### config.mk
export PLATFORM = ihp-sg13g2
export DESIGN_NAME = deserializer_multilane
export DESIGN_NICKNAME = d
export VERILOG_FILES = /design/src/rtl/deserializer_multilane.sv
export SDC_FILE = /design/constraint.sdc
export NUM_CORES = 1
export LEC_CHECK = 0
export BUFFER_PORTS_ARGS = -buffer_cell sg13g2_buf_2
export CAP_MARGIN = 10
export CORE_MARGIN = 20
export CORE_UTILIZATION = 51
export DETAILED_ROUTE_END_ITERATION = 10
export MAX_ROUTING_LAYER = Metal4
export PLACE_DENSITY_LB_ADDON = 0.2
export SLEW_MARGIN = 25
export SYNTH_ARGS = -nofsm -noshare
export SYNTH_HDL_FRONTEND = slang
export SYNTH_SLANG_ARGS = --single-unit
### constraint.sdc
create_clock -name clk_i -period 1.25 [get_ports clk_i]
set_clock_uncertainty 0.15 [all_clocks]
set_input_delay 0.125 -clock clk_i [delete_from_list [all_inputs] [get_ports clk_i]]
set_output_delay 0.125 -clock clk_i [all_outputs]
set_load 0.02 [all_outputs]
### src/rtl/deserializer_multilane.sv
// Multi-lane framed serial-to-parallel deserializer with an output FIFO.
// Completed words are pushed into the FIFO, and a push into a full FIFO is dropped and flagged.
module deserializer_multilane #(
  parameter int DATA_WIDTH = 8,
  parameter int NUM_LANES  = 1,
  parameter int LSB_FIRST  = 0,
  parameter int FIFO_DEPTH = 2
) (
  input  logic                          clk_i,
  input  logic                          rst_i,
  input  logic                          enable_i,
  input  logic                          start_i,
  input  logic [NUM_LANES-1:0]          serial_in_i,
  input  logic                          ready_i,
  output logic [DATA_WIDTH-1:0]         parallel_out_o,
  output logic                          valid_o,
  output logic                          busy_o,
  output logic                          overflow_o,
  output logic [$clog2(FIFO_DEPTH):0]   level_o
);
  localparam int BEATS = DATA_WIDTH / NUM_LANES;
  localparam int CW    = $clog2(BEATS) + 1;
  localparam int LW    = $clog2(FIFO_DEPTH) + 1;
  localparam int IW    = (FIFO_DEPTH > 1) ? $clog2(FIFO_DEPTH) : 1;
  localparam logic [CW-1:0] LAST_BEAT = CW'(BEATS - 1);

  logic [DATA_WIDTH-1:0] sr_q, sr_d, sr_shift;
  logic [CW-1:0]         cnt_q, cnt_d;
  logic                  in_frame_q, in_frame_d;
  logic                  overflow_q, overflow_d;
  logic [LW-1:0]         wr_ptr_q, wr_ptr_d, rd_ptr_q, rd_ptr_d;
  logic [IW-1:0]         wr_idx, rd_idx;
  logic [LW-1:0]         level;
  logic                  push, pop, full, do_write;
  logic [DATA_WIDTH-1:0] mem [FIFO_DEPTH];

  generate
    if (NUM_LANES == DATA_WIDTH) begin : g_full
      assign sr_shift = serial_in_i;
    end else if (LSB_FIRST != 0) begin : g_lsb
      assign sr_shift = {serial_in_i, sr_q[DATA_WIDTH-1:NUM_LANES]};
    end else begin : g_msb
      assign sr_shift = {sr_q[DATA_WIDTH-NUM_LANES-1:0], serial_in_i};
    end

    if (FIFO_DEPTH > 1) begin : g_idx
      assign wr_idx = wr_ptr_q[IW-1:0];
      assign rd_idx = rd_ptr_q[IW-1:0];
    end else begin : g_idx1
      assign wr_idx = '0;
      assign rd_idx = '0;
    end
  endgenerate

  // A start aborts any partial word; the pushed word includes the current beat.
  always_comb begin
    sr_d       = enable_i ? sr_shift : sr_q;
    cnt_d      = cnt_q;
    in_frame_d = in_frame_q;
    push       = 1'b0;
    if (start_i) begin
      if (enable_i && (BEATS == 1)) begin
        push       = 1'b1;
        in_frame_d = 1'b0;
        cnt_d      = '0;
      end else begin
        in_frame_d = 1'b1;
        cnt_d      = enable_i ? CW'(1) : '0;
      end
    end else if (in_frame_q && enable_i) begin
      if (cnt_q == LAST_BEAT) begin
        push       = 1'b1;
        in_frame_d = 1'b0;
        cnt_d      = '0;
      end else begin
        cnt_d = cnt_q + CW'(1);
      end
    end
  end

  assign level    = wr_ptr_q - rd_ptr_q;
  assign valid_o  = (level != '0);
  assign full     = (level == LW'(FIFO_DEPTH));
  assign pop      = valid_o && ready_i;
  assign do_write = push && (!full || pop);

  // A simultaneous pop frees the slot, so a full FIFO only drops when nothing leaves.
  always_comb begin
    overflow_d = push && full && !pop;
    wr_ptr_d   = wr_ptr_q + LW'(do_write);
    rd_ptr_d   = rd_ptr_q + LW'(pop);
  end

  always_ff @(posedge clk_i or posedge rst_i) begin
    if (rst_i) begin
      sr_q       <= '0;
      cnt_q      <= '0;
      in_frame_q <= 1'b0;
      overflow_q <= 1'b0;
      wr_ptr_q   <= '0;
      rd_ptr_q   <= '0;
    end else begin
      sr_q       <= sr_d;
      cnt_q      <= cnt_d;
      in_frame_q <= in_frame_d;
      overflow_q <= overflow_d;
      wr_ptr_q   <= wr_ptr_d;
      rd_ptr_q   <= rd_ptr_d;
    end
  end

  always_ff @(posedge clk_i) begin
    if (do_write) mem[wr_idx] <= sr_d;
  end

  assign parallel_out_o = valid_o ? mem[rd_idx] : '0;
  assign busy_o         = in_frame_q;
  assign overflow_o     = overflow_q;
  assign level_o        = level;
endmodule

==> impl_metrics.ini, run 1 <==
[placed_design]
io_buffers = 18
dpl.hpwl_mm = 3.085
pre_cts_ws_ns = 0.03191
dp_cells = 166
gp_congestion = 0.6051

[cells_and_area]
drive_gt1_frac = 0.2653
layoutNonFillerInstCount = 196
post-route-util = 0.7288
synthToLayoutAreaGrowth_pct = 32.07
antenna-diode-count = 0
final_nets = 198

[clock_network]
cts_inserted_buffers = 9
cts_buffer_depth = 2
clk_latency_ns = 0.22
cts_tree = built
htree_levels = 3
cts-root-buf = buf_4
clk_pin_slew_ns = 0.04
cts_sinks = 34

[logic_synthesis]
synthSimpleGateAreaFrac = 0.1080
yosys-top-cells-area = dfrbpq_1 (61%), mux2_1 (16%), a21oi_1 (3.7%)
synth.avg_cell_area_um2 = 21.77
synth_xor_area_frac = 0.04267
synth_comb_area_leader = multiplexers
synthCells = 125
synthMuxAreaShare = 0.1600
ys_seq_elements = 34
synth-compound-area-share = 0.05000
yosysTopAreaCell = dfrbpq_1
synth_seq_area_share = 0.6120
synth_top_area_share = 0.6120
ys_types = 20
ys_warn_count = 1
synth_area_um2 = 2722

[flow_run]
drv_cap = 0

[die]
die-height_um = 113.1
placeableCoreArea_um2 = 4932
io_pins = 19
start_util = 0.5519
row_count = 18
chipWidth_um = 113.1
fp.dieArea_um2 = 12780
nWellTaps = 0

[sta]
drv_fanout = 0
fin_setup_tns_ns = 0
clock.fmax_mhz = 815.6
finalSetupViolations = 0
worst_pin_slew_ns = 0.2420
rsz0062_at_grt = yes
fin_ws_ns = 0.02396
maxSlewHeadroom = 0.9035
finalCritPeriodShare = 0.9808
drv_slew = 0
period_minus_slack_ns = 1.226
hold_violations = 0

[routing]
routed_wl_mm = 4.586
post_drt_wl_per_cell_um = 23.40
drt-initial-drc-count = 41
vias_per_cell = 5.459
drt-pass1-iter-count = 4
drc = 0
antenna_left = 0
num_vias = 1070

[worst_setup_path]
required_ns = 0.98
criticalPathCategory = reg -> out
cpPeakStageDelay_ns = 0.20
crit_fanout = 8
cp_top_family = simple AND/OR/NAND/NOR gates
worstPathArrival_ns = 0.95
start_kind = register
cpMostUsedCell = buf_8
cp_num_buf_inv = 2
crit_chain = xnor2_1 > nor2b_2 > buf_8 > nor2_2 > buf_8
critPathCaptureType = primary output
critical_path.slowest_cell = dfrbpq_2

[global_routing]
antenna_found_initial = 0
grt-ovfl-total = 0
grt_start_max_net_pins = 9
grt_pass1_vias = 1156
grt_pass1_wl_mm = 6.962
grtUsageTotal = 0.07279

[power]
leakagePower_nw = 110.7
p_total_mw = 2.903
vdd_drop_max_uv = 8874
powerDensity_nw_per_um2 = 807.7

[run_status]
status = finished clean

[worst_hold_path]
min_path_type = in -> async
## repair_timing
item | 4_1_cts | 5_1_grt
setup buffers | 3 | 8
pin swaps | 2 | 9
gates resized for setup | 6 | 28
setup endpoints to repair | 8 | 26
hold endpoints to repair | 9 | 0
hold buffers | 4 | 0
## final timing paths
| path | start | endpoint | slack, ns | cells past startpoint |
|---|---|---|---|---|
| worst max register to register | cnt_q[1] | mem[0][6] | 0.04 | 5 |
| worst min register to register | cnt_q[3] | cnt_q[3] | 0.13 | 2 |
| worst min-delay path | rst_i | cnt_q[1] | 0.02 | 2 |
| worst max-delay path | rd_ptr_q[1] | parallel_out_o[5] | 0.02 | 5 |
| max in group asynchronous | rst_i | rd_ptr_q[0] | 0.62 | 3 |
| min in group clk_i | enable_i | cnt_q[1] | 0.05 | 4 |
## metrics by stage
step	hold WS, ns	area [um^2]
final	0.02132	3594
after global routing	0.01145	3594
after CTS	0.006778	3333
after detailed placement	0.1233	3057
after global placement	0.1188	3057
after floorplan	0.03085	2832
## placed cells by master (no fill, tap or decap), types with 4 or more instances in the layout
master / count
buf_8: 12
nor2b_1: 10
a21oi_1: 11
dfrbpq_1: 28
buf_1: 15
o21ai_1: 4
nor2_2: 8
xnor2_1: 5
mux2_1: 24
inv_1: 10
buf_2: 14
dfrbpq_2: 6
nor2_1: 4
tiehi: 16
buf_4: 10
dlygate4sd3_1: 4
## cell families after synthesis
kind of cell	Yosys count
xor gates and xnor gates	8
DFF	34
AOI/OAI and AO/OA	15
other	1
buffers and inverters	9
and+or+nand+nor	34
muxes	24
## power by group
part | switching (mW) | internal, mW
Clock | 0.262 | 0.278
Combinational | 0.338 | 0.332
Sequential | 0.0539 | 1.64
Total | 0.654 | 2.25
## synthesized netlist by cell type, drive strengths merged
library cell  number
nor3               2
dfrbpq            34
xnor2              5
nand2b             1
xor2               3
nand3              3
nor2              12
mux2              24
or3                1
nor2b             11
o21ai              4
tiehi              1
buf                5
a21oi             11
and4               1
nand2              3
inv                4
## sequential cells by signal, indices dropped and copies added, names as in the netlist
| name | flops |
|---|---|
| busy_o | 1 |
| cnt_q | 4 |
| wr_ptr_q | 2 |
| sr_q | 8 |
| overflow_o | 1 |
| mem | 16 |
| rd_ptr_q | 2 |
## layer usage
metal,routed length [um],vias to the layer above,track usage
Metal1,-,571,-
Metal2,2457,495,0.1281
Metal4,11,0,0
Metal5,0,-,-
Metal3,2117,4,0.08592
## area by class of cell
type	count	area [um^2]
tie	16	116.1
timing repair buffer	46	598.8
inverter	4	21.77
fill	214	1337
multi-input combinational	81	1018
sequential	34	1677
clock buffer	9	130.6
clock inverter	6	32.66
(Power assumes the default switching activity.)
==> run 2: changes to the inputs <==
--- a/config.mk
+++ b/config.mk
@@ -7,6 +7,7 @@
 export LEC_CHECK = 0
 export BUFFER_PORTS_ARGS = -buffer_cell sg13g2_buf_2
 export CAP_MARGIN = 10
+export CORE_ASPECT_RATIO = 1.25
 export CORE_MARGIN = 20
 export CORE_UTILIZATION = 51
 export DETAILED_ROUTE_END_ITERATION = 10
==> run 2 against run 1 <==
- clock power shrank 1%
- combinational power shrank 12%
- hold slack gained 0.042 ns
- core utilization grew 0.41 points
- via count shrank 5.5%
- die area grew 0.29%
- non-clock buffer count shrank 2
- sequential cell count is the same
- total power shrank 2.8%
- final cell count shrank 0.51%
==> impl_metrics.ini, run 2 (synthesized netlist as in run 1, its figures left out) <==
[run_status]
status = finished clean

[clock_network]
htree_levels = 3
cts_tree = built
cts_inserted_buffers = 9
cts_buffer_depth = 2
clk_latency_ns = 0.22
clk_pin_slew_ns = 0.04
cts-root-buf = buf_4
cts_sinks = 34

[die]
nWellTaps = 0
die-height_um = 121.7
row_count = 20
placeableCoreArea_um2 = 4899
io_pins = 19
start_util = 0.5556
chipWidth_um = 105.3
fp.dieArea_um2 = 12820

[worst_setup_path]
cp_num_buf_inv = 2
reg2reg_to = mem[1][5]
criticalPathCategory = reg -> out
cp-endpoint = parallel_out_o[1]
crit_fanout = 4
critical_path.slowest_cell = dfrbpq_2
critPathCaptureType = primary output
worst-path-stages = 5
required_ns = 0.98
cp-startpoint = rd_ptr_q[1]
cp_top_family = simple AND/OR/NAND/NOR gates
crit_chain = xnor2_1 > nor2b_2 > buf_8 > nor2_2 > buf_8
reg2reg_from = cnt_q[0]
worstPathArrival_ns = 0.97
r2r_cells = 6
cpPeakStageDelay_ns = 0.20
start_kind = register
reg2reg_slack_ns = 0.04
cpMostUsedCell = buf_8

[cells_and_area]
regMostFlops = mem
antenna-diode-count = 0
post-route-util = 0.7330
reg_top3 = mem (16), sr_q (8), cnt_q (4)
final_common_cell = dfrbpq_1
fillCellCount = 211
largest_register_ffs = 16
synthToLayoutAreaGrowth_pct = 31.93
drive_gt1_frac = 0.2564
layout_common_cells = dfrbpq_1 (28), mux2_1 (24), buf_1 (17)
final_nets = 196

[global_routing]
antenna_found_initial = 0
grtUsageTotal = 0.07525
grt_start_max_net_pins = 9
grt_pass1_vias = 1103
grt-ovfl-total = 0
grt_pass1_wl_mm = 6.955

[placed_design]
io_buffers = 18
dpl.hpwl_mm = 3.005
gp_congestion = 0.5776

[power]
switching_power_mw = 0.6122
power_frac_clock = 0.189
leakagePower_nw = 109.8
swShare = 0.2170
seqPwrFrac = 0.601
internal_power_mw = 2.209
powerDensity_nw_per_um2 = 785.8
pwr-share-comb = 0.209
vdd_drop_max_uv = 5774

[routing]
drt-initial-drc-count = 42
drc = 0
antenna_left = 0
drt-pass1-iter-count = 4
vias_per_cell = 5.185
routed_wl_mm = 4.488
num_vias = 1011
post_drt_wl_per_cell_um = 23.02

[worst_hold_path]
holdCritStartpoint = enable_i
min_path_type = in -> reg

[sta]
worst_pin_slew_ns = 0.2479
finalSetupViolations = 0
hold_violations = 0
period_minus_slack_ns = 1.241
drv_fanout = 0
maxSlewHeadroom = 0.9011
drv_slew = 0
finalCritPeriodShare = 0.9929
clock.fmax_mhz = 805.8
fin_setup_tns_ns = 0
rsz0062_at_grt = yes

[flow_run]
drv_cap = 0
run 2: stage by stage:
step	instances	setup WS (ns)	instance area [um^2]	power, mW	hold slack (ns)
final	195	0.008933	3591	2.822	0.06304
after global routing	195	-0.06883	3591	2.937	0.04485
after CTS	189	0.001009	3320	2.727	0.04722
after detailed placement	164	-0.02605	3043	2.151	0.1207
after global placement	164	0.02914	3043	2.138	0.1154
after floorplan	140	0.03922	2832	1.996	0.03085
run 2: what timing repair did:
item | CTS | global route
endpoints found under the hold margin | 9 | 0
pin swaps | 2 | 12
setup endpoints to repair | 25 | 27
hold buffers | 4 | 0
resized for setup | 2 | 28
setup buffers | 5 | 7
run 2: final cells by class:
cell class / instances / area [um^2] / area share
Multi-Input combinational cell: 81 / 1018 / 0.2835
Sequential cell: 34 / 1677 / 0.4669
Timing Repair Buffer: 44 / 587.9 / 0.1637
Inverter: 4 / 21.77 / 0.006064
Tie cell: 16 / 116.1 / 0.03234
Clock buffer: 10 / 137.9 / 0.03840
Clock inverter: 6 / 32.66 / 0.009095
run 2: tightest hold or removal path, stage by stage:
cell	delay, ns
buf_2	0.07
nand3_1	0.07
xor2_1	0.09
nor2_1	0.04
run 2: worst min path at each step:
| stage | end | cells past startpoint | slack [ns] |
|---|---|---|---|
| floorplan | cnt_q[1] | 1 | 0.03 |
| global placement | cnt_q[3] | 2 | 0.12 |
| detailed placement | cnt_q[3] | 2 | 0.12 |
| CTS | cnt_q[1] | 4 | 0.05 |
| global route | cnt_q[1] | 4 | 0.04 |
| finish | cnt_q[1] | 4 | 0.06 |
run 2: per-layer routing:
layer | wire, um | GRT usage | vias to the layer above
Metal2 | 2612 | 0.1513 | 433
Metal4 | 39 | 0 | 0
Metal3 | 1836 | 0.07465 | 6
Metal1 | - | - | 572
Metal5 | 0 | - | -
run 2: power by group through the flow:
stage	Sequential [mW]	Clock (mW)	Combinational, mW
6_report	1.70	0.534	0.591
3_3_place_gp	1.71	0	0.431
2_1_floorplan	1.68	0	0.313
3_5_place_dp	1.71	0	0.439
4_1_cts	1.69	0.548	0.487
5_1_grt	1.71	0.593	0.637
==> run 3: changes to the inputs <==
==> constraint.sdc (replaced) <==
create_clock -name clk_i -period 1.25 [get_ports clk_i]
set_clock_uncertainty 0.15 [all_clocks]
set_input_delay 0.125 -clock clk_i [delete_from_list [all_inputs] [get_ports clk_i]]
set_output_delay 0.125 -clock clk_i [all_outputs]
set_load 0.005 [all_outputs]
==> run 3 against run 2 <==
- die area stayed put
- total power shrank 3.0%
- routed wire length shrank 3.2%
- combinational power shrank 14%
- setup slack improved by 0.033 ns
- critical path type is now reg -> reg
==> impl_metrics.ini, run 3 (synthesized netlist as in run 1, its figures left out) <==
[sta]
rsz0062_at_grt = yes
hold_violations = 0
finalSetupViolations = 0
finalCritPeriodShare = 0.9668
drv_slew = 0
maxSlewHeadroom = 0.9048
drv_fanout = 0
worst_pin_slew_ns = 0.2388
period_minus_slack_ns = 1.208
clock.fmax_mhz = 827.5

[cells_and_area]
final_nets = 196
final_common_cell = dfrbpq_1
antenna-diode-count = 0
layout_common_cells = dfrbpq_1 (29), mux2_1 (24), buf_2 (20)
synthToLayoutAreaGrowth_pct = 25.73
drive_gt1_frac = 0.2216
largest_register_ffs = 16
final_area_um2 = 3422
reg_top3 = mem (16), sr_q (8), cnt_q (4)
regMostFlops = mem
layoutNonFillerInstCount = 194

[die]
nWellTaps = 0
row_count = 20
placeableCoreArea_um2 = 4899
die-height_um = 121.7
io_pins = 19
fp.dieArea_um2 = 12820
chipWidth_um = 105.3
start_util = 0.5556

[clock_network]
cts_inserted_buffers = 9
cts_buffer_depth = 2
clk_pin_slew_ns = 0.04
clk_latency_ns = 0.22
cts_sinks = 34
cts_tree = built
cts-root-buf = buf_4
htree_levels = 3

[power]
powerDensity_nw_per_um2 = 799.5
leakagePower_nw = 114.2
vdd_drop_max_uv = 4957

[placed_design]
io_buffers = 18
dp_cells = 168
dpl.hpwl_mm = 3.128
placed_area_um2 = 3072
gp_congestion = 0.6266

[worst_setup_path]
cp_num_buf_inv = 2
worstPathArrival_ns = 1.15
required_ns = 1.20
criticalPathCategory = reg -> reg
crit_chain = and4_1 > nand3_1 > buf_4 > or3_1 > buf_8 > mux2_1
cpPeakStageDelay_ns = 0.19
start_kind = register
critical_path.slowest_cell = dfrbpq_2
critPathCaptureType = register
crit_fanout = 8
cp_top_family = simple AND/OR/NAND/NOR gates

[global_routing]
antenna_found_initial = 0
grt_pass1_vias = 1111
grt_pass1_wl_mm = 6.789
grt_start_max_net_pins = 9
grtUsageTotal = 0.07199
grt-ovfl-total = 0

[routing]
routed_wl_mm = 4.344
drt-pass1-iter-count = 4
vias_per_cell = 5.320
drt-initial-drc-count = 44
drc = 0
antenna_left = 0
num_vias = 1032
post_drt_wl_per_cell_um = 22.39

[worst_hold_path]
min_path_type = in -> reg

[run_status]
status = finished clean

[flow_run]
drv_cap = 0
-- run 3: cell count changes in the layout (fill, tap and decap cells not counted), moves of 3 or more --
cell    change
buf_1       -3
nor2_1      +8
nor2_2      -8
buf_8      -11
buf_4       +4
buf_2       +9
-- run 3: power by group --
group | switching (mW) | internal (mW) | total, mW
registers | 0.0518 | 1.64 | 1.69
clock network | 0.258 | 0.278 | 0.536
logic | 0.253 | 0.256 | 0.509
total | 0.563 | 2.17 | 2.74
-- run 3: layout make-up --
cell class	instances	area [um^2]
Inverter	4	21.77
Multi-Input combinational cell	81	992.5
Tie cell	16	116.1
Fill cell	225	1477
Sequential cell	34	1675
Timing Repair Buffer	44	453.6
Clock inverter	6	32.66
Clock buffer	9	130.6
-- run 3: path summary, 6_finish.rpt --
path | startpoint | end | slack, ns | cells past startpoint
max | cnt_q[1] | mem[0][4] | 0.04 | 6
min | enable_i | cnt_q[1] | 0.07 | 4
max reg2reg | cnt_q[1] | mem[0][4] | 0.04 | 6
min reg2reg | wr_ptr_q[1] | wr_ptr_q[1] | 0.13 | 1
max in group asynchronous | rst_i | sr_q[6] | 0.60 | 3
min in group asynchronous | rst_i | wr_ptr_q[1] | 0.14 | 2
-- run 3: per-layer routing --
metal	routed length [um]	global-route usage
Metal5	0	-
Metal4	70	0
Metal3	1837	0.07580
Metal2	2435	0.1388
-- run 3: per-stage QoR --
| stage | setup WS, ns | hold slack (ns) | setup TNS [ns] | power (mW) | util |
|---|---|---|---|---|---|
| 6_report | 0.04151 | 0.07352 | 0 | 2.736 | 0.6985 |
| 5_1_grt | -0.004817 | 0.06955 | -0.006765 | 2.850 | 0.6985 |
| 4_1_cts | 0.005615 | 0.06881 | 0 | 2.714 | 0.6848 |
| 3_5_place_dp | -0.03913 | 0.1180 | -0.4192 | 2.137 | 0.6270 |
| 3_3_place_gp | 0.02794 | 0.1180 | 0 | 2.118 | 0.6270 |
| 2_1_floorplan | 0.04641 | 0.03085 | 0 | 1.954 | - |
-- run 3: worst min-delay path, cell delays in order --
cell and delay [ns]:
buf_2 0.07, nand3_1 0.07, xor2_1 0.10, nor2_1 0.04
-- run 3: repair_timing --
action,4_1_cts,5_1_grt
endpoints found under the setup margin,24,26
setup buffers,4,3
hold endpoints to repair,9,0
pin swaps,4,2
hold buffers,4,0
resized for setup,6,9
